===== src/rtl/tdm_mux_pkg.sv =====
// Shared constants and state encoding for the time-division channel multiplexer.
package tdm_mux_pkg;

  localparam logic MODE_MANUAL = 1'b0;
  localparam logic MODE_SCAN   = 1'b1;

  typedef enum logic {
    ST_MANUAL = 1'b0,
    ST_SCAN   = 1'b1
  } state_t;

endpackage


===== src/rtl/tdm_scan_ctr.sv =====
// Round-robin channel pointer with a per-channel dwell counter for SCAN mode.
module tdm_scan_ctr #(
  parameter int N_CH  = 8,
  parameter int DWELL = 1,
  parameter int SELW  = $clog2(N_CH),
  parameter int CW    = $clog2(DWELL + 1)
) (
  input  logic            clk,
  input  logic            rst,
  input  logic            clr,
  input  logic            adv,
  output logic [SELW-1:0] ptr,
  output logic            last
);

  localparam logic [SELW-1:0] LAST_PTR = SELW'(N_CH - 1);
  localparam logic [CW-1:0]   LAST_CNT = CW'(DWELL - 1);

  logic [CW-1:0] dwell_cnt;
  logic          dwell_done;

  assign dwell_done = (dwell_cnt == LAST_CNT);
  assign last       = dwell_done && (ptr == LAST_PTR);

  // Pointer wraps explicitly at N_CH-1 so non-power-of-two channel counts never
  // reach an unused index.
  always_ff @(posedge clk) begin
    if (rst || clr) begin
      ptr       <= '0;
      dwell_cnt <= '0;
    end else if (adv) begin
      if (dwell_done) begin
        dwell_cnt <= '0;
        ptr       <= (ptr == LAST_PTR) ? '0 : ptr + SELW'(1);
      end else begin
        dwell_cnt <= dwell_cnt + CW'(1);
      end
    end
  end

endmodule


===== src/rtl/tdm_mux.sv =====
// N-channel registered multiplexer with manual select and round-robin scan modes.
//   state     | meaning
//   ST_MANUAL | enabled cycles sample the channel named by sel_in
//   ST_SCAN   | enabled cycles sample the channel under the scan pointer
module tdm_mux
  import tdm_mux_pkg::*;
#(
  parameter int N_CH  = 8,
  parameter int DW    = 1,
  parameter int DWELL = 1,
  parameter int SELW  = $clog2(N_CH)
) (
  input  logic              clk,
  input  logic              rst,
  input  logic              en,
  input  logic              mode,
  input  logic [SELW-1:0]   sel_in,
  input  logic [N_CH*DW-1:0] din,
  output logic [DW-1:0]     dout,
  output logic [SELW-1:0]   sel_out,
  output logic              valid,
  output logic              wrap
);

  state_t          state;
  logic [SELW-1:0] ptr;
  logic            last;
  logic            scan_clr;
  logic            scan_adv;
  logic [DW:0]     man_pick;
  logic [DW:0]     scan_pick;

  // Returns {hit, data}; hit is low for indices past the last channel.
  function automatic logic [DW:0] pick(input logic [SELW-1:0] s,
                                       input logic [N_CH*DW-1:0] d);
    logic [DW:0] r;
    r = '0;
    for (int k = 0; k < N_CH; k++) begin
      if (s == SELW'(k)) r = {1'b1, d[k*DW +: DW]};
    end
    return r;
  endfunction

  assign man_pick  = pick(sel_in, din);
  assign scan_pick = pick(ptr, din);

  // Entering SCAN always restarts the sweep, whatever en is doing.
  assign scan_clr = (state == ST_MANUAL) && (mode == MODE_SCAN);
  assign scan_adv = (state == ST_SCAN) && en;

  tdm_scan_ctr #(
    .N_CH  (N_CH),
    .DWELL (DWELL)
  ) u_scan_ctr (
    .clk  (clk),
    .rst  (rst),
    .clr  (scan_clr),
    .adv  (scan_adv),
    .ptr  (ptr),
    .last (last)
  );

  always_ff @(posedge clk) begin
    if (rst) begin
      state   <= ST_MANUAL;
      dout    <= '0;
      sel_out <= '0;
      valid   <= 1'b0;
      wrap    <= 1'b0;
    end else begin
      case (state)
        ST_MANUAL: if (mode == MODE_SCAN)   state <= ST_SCAN;
        ST_SCAN:   if (mode == MODE_MANUAL) state <= ST_MANUAL;
        default:   state <= ST_MANUAL;
      endcase

      if (!en) begin
        valid <= 1'b0;
        wrap  <= 1'b0;
      end else if (state == ST_SCAN) begin
        dout    <= scan_pick[DW-1:0];
        sel_out <= ptr;
        valid   <= 1'b1;
        wrap    <= last;
      end else begin
        dout    <= man_pick[DW] ? man_pick[DW-1:0] : '0;
        sel_out <= sel_in;
        valid   <= man_pick[DW];
        wrap    <= 1'b0;
      end
    end
  end

endmodule


===== config.mk =====
export PLATFORM = asap7
export DESIGN_NAME = tdm_mux
export DESIGN_NICKNAME = d
export VERILOG_FILES = /design/src/rtl/tdm_mux_pkg.sv /design/src/rtl/tdm_scan_ctr.sv /design/src/rtl/tdm_mux.sv
export SDC_FILE = /design/constraint.sdc
export NUM_CORES = 1
export LEC_CHECK = 0
export ABC_AREA = 1
export BUFFER_PORTS_ARGS = -buffer_cell BUFx4_ASAP7_75t_R
export CORE_MARGIN = 0.5
export CORE_UTILIZATION = 45
export CORNER = BC
export DETAILED_ROUTE_END_ITERATION = 12
export PLACE_DENSITY = 0.7
export RECOVER_POWER = 25
export SLEW_MARGIN = 10
export SYNTH_ARGS = -nofsm -noshare
export SYNTH_HDL_FRONTEND = slang
export SYNTH_SLANG_ARGS = --single-unit

===== constraint.sdc =====
# times in ps, capacitances in fF
create_clock -name clk -period 445 [get_ports clk]
set_clock_uncertainty 15 [all_clocks]
set_input_delay 89 -clock clk [delete_from_list [all_inputs] [get_ports clk]]
set_output_delay 89 -clock clk [all_outputs]
set_load 1 [all_outputs]

==> impl_metrics.env, run 1 <==
export IMPL_outcome="finished clean"
export IMPL_wl_per_cell_microns=1.11
export IMPL_cts_repair_resized=0
export IMPL_ys_ff_latch=10
export IMPL_crit_chain="INVx1 -> BUFx4"
export IMPL_p_int_mw=0.0544
export IMPL_area_growth_syn_to_layout_pct=25.9
export IMPL_worstSetupPathType="reg -> out"
export IMPL_cp_max_fo=2
export IMPL_cp_arrival_ps=96
export IMPL_setup_tns_ps=0
export IMPL_worst_path_largest_cell_delay_ps=42
export IMPL_worst_slew_pin_slew_ps=79.4
export IMPL_io_pins=21
export IMPL_clockRootBuffer="BUFx2"
export IMPL_cts_buffer_depth=2
export IMPL_synth_cell_types=25
export IMPL_fp_dieH_microns=5.81
export IMPL_p_sw_share_pct=28.2
export IMPL_ant_nets=0
export IMPL_rsz0062_at_grt="false"
export IMPL_crit_buf_inv=2
export IMPL_cpMaxStageDelayCell="DFFHQNx1"
export IMPL_syn_avg_cell_area_sq_um=0.114
export IMPL_core_area_sq_um=21.8
export IMPL_routed_via_density=5.23
export IMPL_power_frac_clock_pct=26.1
export IMPL_p_sw_mw=0.0214
export IMPL_vias=758
export IMPL_period_minus_slack_ps=200
export IMPL_drive_above_1_share_pct=33.3
export IMPL_insertion_delay_ps=29
export IMPL_r2r_start="state"
export IMPL_clkSinkCount=10
export IMPL_grt_usage_pct=6.29
export IMPL_fin_nets=128
export IMPL_end_kind="output port"
export IMPL_wl_m3_microns=69
export IMPL_htree_levels=1
export IMPL_path_delay_family="flip-flops"
export IMPL_gp_congestion=0.478
export IMPL_p_leak_nw=7.19
export IMPL_power_density_nw_per_um2=5780
export IMPL_setup_worst_path_end="sel_out[1]"
export IMPL_postCtsSetupBuffers=0
export IMPL_min_path_type="reg -> reg"
export IMPL_dp_hpwl_microns=141
export IMPL_timing_final_max_slew_violations=0
export IMPL_crit_path_start="sel_out[1]"
export IMPL_vdd_drop_max_mv=1.88
export IMPL_p_total_mw=0.0758
export IMPL_drt_iter0_drc=8
export IMPL_syn_nets=106
export IMPL_cts_hold_buffers=0
export IMPL_port_buffers=20
export IMPL_first_pass_iters=2
export IMPL_cp_required_ps=341
export IMPL_placementRows=17
export IMPL_synth_seq_area_share_pct=28.0
export IMPL_timing_rr_end="sel_out[0]"
export IMPL_syn_area_sq_um=10.4
export IMPL_grt_max_degree=11
export IMPL_r2r_slack_ps=277
export IMPL_path_depth=2
export IMPL_tritoncts="done"
export IMPL_grt_overflow=0
export IMPL_drv_cap=0
export IMPL_clkTransAtPathRegs_ps=13
export IMPL_start_util_pct=47.7
export IMPL_grt_pass1_wl_microns=267
export IMPL_die_w_microns=5.81
export IMPL_antenna_cells=0
export IMPL_post_route_drc_count=0
export IMPL_grt_pass1_vias=697
export IMPL_timing_slew_headroom_pct=75.2
export IMPL_r2r_cells=5
export IMPL_wl_m2_microns=66
export IMPL_wl_m4_microns=15
export IMPL_clock_fmax_mhz=5010
export IMPL_hold_viol=0
export IMPL_p_comb_share_pct=25.3
export IMPL_dieArea_sq_um=33.7
export IMPL_yosysWarnings=1
export IMPL_finalCritPeriodShare_pct=44.9
export IMPL_seqPwrFrac_pct=48.5
export IMPL_finalSetupViolCount=0
export IMPL_wl_microns=161
export IMPL_synth_cells=91
export IMPL_start_kind="register"
export IMPL_cts_buffers=3
power groups by stage:
stage	sequential (mW)	combinational, mW	clock, mW
after CTS	0.0368	0.0198	0.0201
after global placement	0.0378	0.0197	0
after floorplan	0.0374	0.0128	0
after detailed placement	0.0378	0.0198	0
final	0.0368	0.0192	0.0198
after global routing	0.0368	0.0200	0.0211
synth_stat cells:
library cell | n | area share (%)
NOR3x1 | 1 | 1.5
OR2x2 | 1 | 0.84
NAND2x2 | 1 | 1.4
OAI22x1 | 1 | 1.4
DFFHQNx1 | 10 | 28
NOR2x1 | 11 | 9.2
INVx2 | 1 | 0.56
OAI21x1 | 7 | 7.8
INVx1 | 21 | 8.8
AND3x1 | 3 | 2.5
NOR3x2 | 1 | 2.8
AO22x1 | 1 | 1.3
NAND2x1 | 7 | 5.9
OA211x2 | 1 | 1.1
AND2x4 | 2 | 2.8
BUFx4f | 1 | 1.1
OR4x1 | 1 | 0.98
INVx3 | 1 | 0.70
BUFx6f | 2 | 2.8
AO21x1 | 2 | 1.7
NOR2x2 | 2 | 2.8
AO221x1 | 1 | 1.4
INVx4 | 2 | 1.7
AOI21x1 | 7 | 7.8
OA21x2 | 3 | 2.9
kinds of logic (layout without fill, tap and decap cells):
| group | Yosys count | in the layout | synth area share (%) |
|---|---|---|---|
| and+or+nand+nor | 30 | 30 | 30.8 |
| AOI/OAI and AO/OA | 23 | 23 | 25.5 |
| buffers and inverters | 28 | 48 | 15.7 |
| DFF | 10 | 10 | 28.0 |
cells in the final DEF, fill, tap and decap left out:
master,netlist,routed
INVx1,21,21
BUFx4,0,19
NOR2x1,11,11
DFFHQNx1,10,10
NAND2x1,7,8
OAI21x1,7,7
AOI21x1,7,7
BUFx2,0,4
OA21x2,3,3
AND3x1,3,3
INVx4,2,2
NOR2x2,2,2
AO21x1,2,2
AND2x2,0,1
NOR3x2,1,1
OA211x2,1,1
INVx3,1,1
OAI22x1,1,1
INVx2,1,1
OR2x2,1,1
NOR3x1,1,1
AO22x1,1,1
OR4x1,1,1
AO221x1,1,1
AND2x4,2,1
through the flow:
stage	worst slack [ps]	area, sq um	cells	hold slack (ps)	utilization, %
2_1_floorplan	253	10.4	91	31.4	-
3_3_place_gp	237	13.0	142	33.7	59.8
3_5_place_dp	237	13.0	142	33.6	59.8
4_1_cts	245	13.3	145	33.8	60.8
5_1_grt	242	13.1	145	34.8	60.1
6_report	245	13.1	145	33.2	60.1
layout make-up:
cell class / count / area (sq um)
Timing Repair Buffer: 20 / 2.01
Clock buffer: 3 / 0.219
Multi-Input combinational cell: 53 / 5.74
Fill cell: 131 / 8.70
Tap cell: 34 / 0.991
Inverter: 25 / 1.22
Sequential cell: 10 / 2.92
worst min path at each step:
stage               start   end  slack, ps  cells after the start
global placement     dout  dout         34                      3
detailed placement   dout  dout         34                      3
finish               dout  dout         33                      3
floorplan            dout  dout         31                      3
global route         dout  dout         35                      3
CTS                  dout  dout         34                      3
state kept, by name, summed over array words and instances, names as in the netlist:
register and count:
valid 1, wrap 1, sel_out 3, u_scan_ctr.ptr 3, state 1, dout 1
worst min-delay path: stages (launching register included):
cell and delay [ps]:
DFFHQNx1 38, NOR2x1 8, AOI21x1 7, AOI21x1 7
layer usage:
metal / global-route usage, % / share of wire [%] / vias to the layer above
M6: 0 / 0 / 0
M2: 14.0 / 41 / 380
M5: 2.32 / 5.6 / 0
M7: 0 / 0 / -
M1: - / - / 319
M4: 3.63 / 9.3 / 17
M3: 11.3 / 43 / 42
Power figures use the tool's default switching activity.
==> run 2, diff against run 1 <==
--- a/config.mk
+++ b/config.mk
@@ -11,7 +11,7 @@
 export CORE_UTILIZATION = 45
 export CORNER = BC
 export DETAILED_ROUTE_END_ITERATION = 12
-export PLACE_DENSITY = 0.7
+export PLACE_DENSITY = 0.73
 export RECOVER_POWER = 25
 export SLEW_MARGIN = 10
 export SYNTH_ARGS = -nofsm -noshare
==> constraint.sdc (replaced) <==
# times in ps, capacitances in fF
create_clock -name clk -period 171 [get_ports clk]
set_clock_uncertainty 15 [all_clocks]
set_input_delay 34.2 -clock clk [delete_from_list [all_inputs] [get_ports clk]]
set_output_delay 34.2 -clock clk [all_outputs]
set_load 1 [all_outputs]
==> run 2 against run 1 <==
  * Worst hold slack got worse by 30 ps
  * Core utilization rose by 1.2 points
  * Critical endpoint is now sel_out[0]
  * Die area did not move
  * Clock-buffer cell count did not move
  * Total power rose to 2.6 times the previous value
  * Setup slack got worse by 230 ps
  * Combinational power rose to 2.7 times the previous value
==> impl_metrics.env, run 2 (synthesis results as in run 1) <==
export IMPL_outcome="finished clean"
export IMPL_path_delay_family="flip-flops"
export IMPL_final_common_cell="INVx1"
export IMPL_power_density_nw_per_um2=14900
export IMPL_tritoncts="done"
export IMPL_whs_ps=3.36
export IMPL_p_total_mw=0.200
export IMPL_die_w_microns=5.81
export IMPL_wl_m3_microns=73
export IMPL_area_growth_syn_to_layout_pct=28.4
export IMPL_clockRootBuffer="BUFx2"
export IMPL_min_path_type="in -> reg"
export IMPL_wl_m2_microns=66
export IMPL_fin_area_sq_um=13.4
export IMPL_r2r_start="state"
export IMPL_port_buffers=20
export IMPL_post_route_drc_count=0
export IMPL_min_to="dout"
export IMPL_insertion_delay_ps=29
export IMPL_drive_above_1_share_pct=34.5
export IMPL_vdd_drop_max_mv=4.64
export IMPL_cp_max_fo=5
export IMPL_cp_required_ps=181
export IMPL_most_common_layout_cells="22 x INVx1, 20 x BUFx4, 11 x NOR2x1"
export IMPL_rsz0062_at_grt="false"
export IMPL_timing_final_max_slew_violations=0
export IMPL_wl_per_cell_microns=1.11
export IMPL_worst_slew_pin_slew_ps=63.9
export IMPL_first_pass_iters=2
export IMPL_worst_path_largest_cell_delay_ps=59
export IMPL_p_sw_share_pct=28.6
export IMPL_placementRows=17
export IMPL_min_delay_path_depth=2
export IMPL_wl_m4_microns=11
export IMPL_cts_repair_resized=0
export IMPL_worstSetupPathType="reg -> reg"
export IMPL_grt_pass1_vias=727
export IMPL_cpMaxStageDelayCell="DFFHQNx1"
export IMPL_cp_arrival_ps=169
export IMPL_setup_tns_ps=0
export IMPL_cts_buffers=3
export IMPL_clkSinkCount=10
export IMPL_crit_buf_inv=1
export IMPL_ant_nets=0
export IMPL_r2r_cells=5
export IMPL_grt_pass1_wl_microns=277
export IMPL_htree_levels=1
export IMPL_crit_chain="INVx4 -> NAND2x2 -> NOR2x2 -> AO221x1 -> AND2x4"
export IMPL_p_sw_mw=0.0571
export IMPL_seqPwrFrac_pct=47.7
export IMPL_wl_microns=163
export IMPL_grt_max_degree=9
export IMPL_end_kind="register"
export IMPL_fin_nets=130
export IMPL_place_ws_ps=11.6
export IMPL_core_area_sq_um=21.8
export IMPL_finalCritPeriodShare_pct=92.6
export IMPL_r2r_slack_ps=13
export IMPL_p_int_mw=0.143
export IMPL_hold_viol=0
export IMPL_dpl_instance_area_sq_um=13.2
export IMPL_clkTransAtPathRegs_ps=14
export IMPL_start_kind="register"
export IMPL_postCtsSetupBuffers=0
export IMPL_finalSetupViolCount=0
export IMPL_worst_slack_ps=12.6
export IMPL_p_comb_share_pct=25.8
export IMPL_clock_fmax_mhz=6310
export IMPL_period_minus_slack_ps=158
export IMPL_dieArea_sq_um=33.7
export IMPL_drv_cap=0
export IMPL_dp_hpwl_microns=138
export IMPL_min_delay_start="rst"
export IMPL_antenna_cells=0
export IMPL_grt_overflow=0
export IMPL_cts_hold_buffers=0
export IMPL_p_leak_nw=7.59
export IMPL_drt_iter0_drc=19
export IMPL_timing_slew_headroom_pct=80.0
export IMPL_vias=729
export IMPL_power_frac_clock_pct=26.4
export IMPL_timing_rr_end="sel_out[0]"
export IMPL_cts_buffer_depth=2
export IMPL_reg_top3="sel_out: 3 flops, u_scan_ctr.ptr: 3 flops"
export IMPL_fp_dieH_microns=5.81
export IMPL_routed_via_density=4.96
export IMPL_io_pins=21
export IMPL_path_depth=5
export IMPL_gp_congestion=0.477
export IMPL_crit_path_start="state"
export IMPL_start_util_pct=47.7
export IMPL_grt_usage_pct=6.65
[run 2: changes by cell type in the layout (fill, tap and decap cells not counted), sizes merged]
cell / before / now
BUF: 23 / 25
[run 2: final cells by class]
class                   count  area, sq um
flip-flops and latches     10         2.92
fillers                   151         8.44
inverters                  25         1.18
well taps                  34        0.991
multi-input cells          53         5.86
repair buffers             22         2.20
clock buffers               3        0.219
[run 2: power by group through the flow]
stage          clock [mW]  combinational, mW  sequential [mW]
2_1_floorplan           0             0.0332           0.0972
3_3_place_gp            0             0.0520           0.0980
3_5_place_dp            0             0.0521           0.0981
4_1_cts            0.0536             0.0523           0.0953
5_1_grt            0.0567             0.0537           0.0954
6_report           0.0528             0.0516           0.0953
[run 2: worst max-delay path by stage]
| stage | endpoint | slack (ps) |
|---|---|---|
| 2_1_floorplan | dout | 16 |
| 3_3_place_gp | dout | 12 |
| 3_5_place_dp | dout | 12 |
| 4_1_cts | sel_out[0] | 14 |
| 5_1_grt | dout | 11 |
| 6_report | sel_out[0] | 13 |
[run 2: stage by stage]
stage / util (%) / std cells
3_5_place_dp: 60.6 / 144
5_1_grt: 61.3 / 147
4_1_cts: 61.6 / 147
3_3_place_gp: 60.6 / 144
6_report: 61.3 / 147
2_1_floorplan: - / 91
[run 2: metal layers]
| layer | up-vias | GRT usage (%) | part of all wire (%) |
|---|---|---|---|
| M1 | 323 | - | - |
| M2 | 360 | 14.0 | 40 |
| M3 | 29 | 11.9 | 45 |
| M4 | 17 | 3.63 | 6.7 |
| M5 | 0 | 3.61 | 6.1 |
| M6 | 0 | 0 | 0 |
| M7 | - | 0 | 0 |
[run 2: worst register-to-register path: stages (launching register included)]
cell,delay [ps]
DFFHQNx1,59
INVx4,10
NAND2x2,18
NOR2x2,13
AO221x1,25
AND2x4,15
==> run 3, diff against run 2 <==
--- a/config.mk
+++ b/config.mk
@@ -16,4 +16,6 @@
 export SLEW_MARGIN = 10
 export SYNTH_ARGS = -nofsm -noshare
 export SYNTH_HDL_FRONTEND = slang
+export SYNTH_HIERARCHICAL = 1
+export SYNTH_MINIMUM_KEEP_SIZE = 0
 export SYNTH_SLANG_ARGS = --single-unit
==> run 3 against run 2 <==
  * Sequential power decreased by 2%
  * Flip-flop and latch count unchanged
  * Sequential share of layout area decreased by 0.98 points
  * Clock-buffer cell count up 1
  * Core utilization grew 2.2 points
  * Critical endpoint is now dout
  * Via count up 15%
  * Largest power group unchanged
==> impl_metrics.env, run 3 <==
export IMPL_outcome="finished clean"
export IMPL_cp_required_ps=179
export IMPL_wl_per_cell_microns=1.08
export IMPL_timing_slew_headroom_pct=84.8
export IMPL_antenna_cells=0
export IMPL_dp_hpwl_microns=146
export IMPL_yosysTopAreaCellShare_pct=27.3
export IMPL_p_total_mw=0.220
export IMPL_vias=837
export IMPL_min_path_type="in -> reg"
export IMPL_insertion_delay_ps=30
export IMPL_synth_cells=99
export IMPL_clock_fmax_mhz=6520
export IMPL_rsz0062_at_grt="false"
export IMPL_finalCritPeriodShare_pct=89.6
export IMPL_power_density_nw_per_um2=15700
export IMPL_synthTopCellsByArea="DFFHQNx1 27%, NOR2x1 11%, INVx1 9.0%"
export IMPL_grt_overflow=0
export IMPL_syn_nets=114
export IMPL_vdd_drop_max_mv=4.61
export IMPL_syn_avg_cell_area_sq_um=0.108
export IMPL_io_pins=21
export IMPL_dp_cells=154
export IMPL_ant_nets=0
export IMPL_most_common_layout_cells="23 x INVx1, 20 x BUFx4, 13 x NOR2x1"
export IMPL_drt_iter0_drc=0
export IMPL_syn_area_sq_um=10.7
export IMPL_reg_top3="sel_out: 3 flops, u_scan_ctr/ptr: 3 flops"
export IMPL_yosys_area_top_type="DFFHQNx1"
export IMPL_finalSetupViolCount=0
export IMPL_yosysWarnings=33
export IMPL_fp_dieH_microns=5.87
export IMPL_clockRootBuffer="BUFx2"
export IMPL_first_pass_iters=1
export IMPL_postCtsSetupBuffers=0
export IMPL_synth_cell_types=21
export IMPL_synth_common_cells="22 x INVx1, 13 x NOR2x1, 10 x DFFHQNx1"
export IMPL_clkSinkCount=10
export IMPL_fin_util_pct=63.5
export IMPL_ys_ff_latch=10
export IMPL_ys_flop_type="DFFHQNx1"
export IMPL_cts_repair_resized=0
export IMPL_post_route_drc_count=0
export IMPL_cts_buffer_depth=2
export IMPL_grt_pass1_vias=779
export IMPL_nFillCells=125
export IMPL_routed_via_density=5.30
export IMPL_fin_cells=158
export IMPL_synth_seq_area_share_pct=27.3
export IMPL_end_kind="register"
export IMPL_grt_pass1_wl_microns=303
export IMPL_worst_path_largest_cell_delay_ps=41
export IMPL_start_kind="register"
export IMPL_cpMaxStageDelayCell="DFFHQNx1"
export IMPL_tritoncts="done"
export IMPL_port_buffers=20
export IMPL_start_util_pct=48.4
export IMPL_cp_max_fo=5
export IMPL_grt_max_degree=10
export IMPL_whs_ps=1.19
export IMPL_wl_microns=171
export IMPL_grt_usage_pct=6.99
export IMPL_dieArea_sq_um=34.5
export IMPL_placementRows=17
export IMPL_setup_tns_ps=0
export IMPL_drv_cap=0
export IMPL_gp_congestion=0.549
export IMPL_die_w_microns=5.87
export IMPL_area_growth_syn_to_layout_pct=31.0
export IMPL_p_leak_nw=8.49
export IMPL_clkTransAtPathRegs_ps=15
export IMPL_fin_nets=140
export IMPL_core_area_sq_um=22.1
export IMPL_period_minus_slack_ps=153
export IMPL_yosysMostFrequentCell="INVx1"
export IMPL_crit_chain="INVx1 -> AOI21x1 -> OAI21x1 -> INVx1 -> NOR2x1 -> NOR3x1 -> AOI21x1"
export IMPL_cts_buffers=3
export IMPL_worstSetupPathType="reg -> reg"
export IMPL_cts_hold_buffers=0
export IMPL_htree_levels=1
export IMPL_timing_final_max_slew_violations=0
export IMPL_drive_above_1_share_pct=33.9
export IMPL_worst_slew_pin_slew_ps=48.6
export IMPL_async_flop_share_pct=0
export IMPL_hold_viol=0
export IMPL_cp_arrival_ps=161
export IMPL_final_common_cell="INVx1"
==> run 3: cell count changes after synthesis, moves of 2 or more <==
cell,previous run,this run
AND2x2,0,5
AO21x1,2,4
INVx2,1,4
NOR2x1,11,13
NOR2x2,2,0
NOR3x1,1,3
OA21x2,3,1
==> run 3: area by class of cell <==
type	instances	area, sq um	share of cell area (%)
sequential	10	2.92	20.8
tap	34	0.991	7.08
multi-input combinational	59	6.11	43.6
inverter	27	1.27	9.06
timing repair buffer	24	2.38	17.0
clock buffer	4	0.335	2.40
==> run 3: cell families after synthesis <==
family / Yosys count / share of synthesized area, %
simple gates: 36 / 32.7
buf+inv: 30 / 15.6
flops: 10 / 27.3
compound gates: 23 / 24.4
==> run 3: stage by stage <==
stage / setup WS, ps / cell area (sq um)
after floorplan: 5.77 / 10.7
after global placement: 9.82 / 13.7
after detailed placement: 7.16 / 13.7
after CTS: 18.6 / 14.0
after global routing: 14.1 / 14.0
final: 17.7 / 14.0
==> run 3: final timing paths <==
path / startpoint / endpoint / slack, ps / cells past startpoint
worst min-delay path: rst / dout / 1 / 2
worst max-delay path: u_scan_ctr/ptr[2] / dout / 18 / 7
worst max register to register: u_scan_ctr/ptr[2] / dout / 18 / 7
worst min register to register: u_scan_ctr/ptr[2] / u_scan_ctr/ptr[2] / 30 / 2
==> run 3: report_power, final <==
part | internal (mW) | leakage (nW) | total, mW | switching (mW)
registers | 0.0918 | 1.63 | 0.0938 | 0.00199
logic | 0.0285 | 6.65 | 0.0559 | 0.0274
clock network | 0.0375 | 0.217 | 0.0702 | 0.0327
total | 0.158 | 8.49 | 0.220 | 0.0621
==> run 3: worst max-delay path: cells and delay by family (launching register included) <==
family	cells	cell delay [ps]
AOI/OAI and AO/OA	3	31
buffers and inverters	2	35
DFF	1	41
and+or+nand+nor	2	23
==> run 3: layer usage <==
layer | track usage (%) | up-vias | wire [microns]
M6 | 0 | 0 | 0
M2 | 15.1 | 432 | 71
M1 | - | 350 | -
M3 | 13.0 | 41 | 77
M4 | 4.08 | 14 | 15
M7 | 0 | - | 0
M5 | 2.42 | 0 | 7
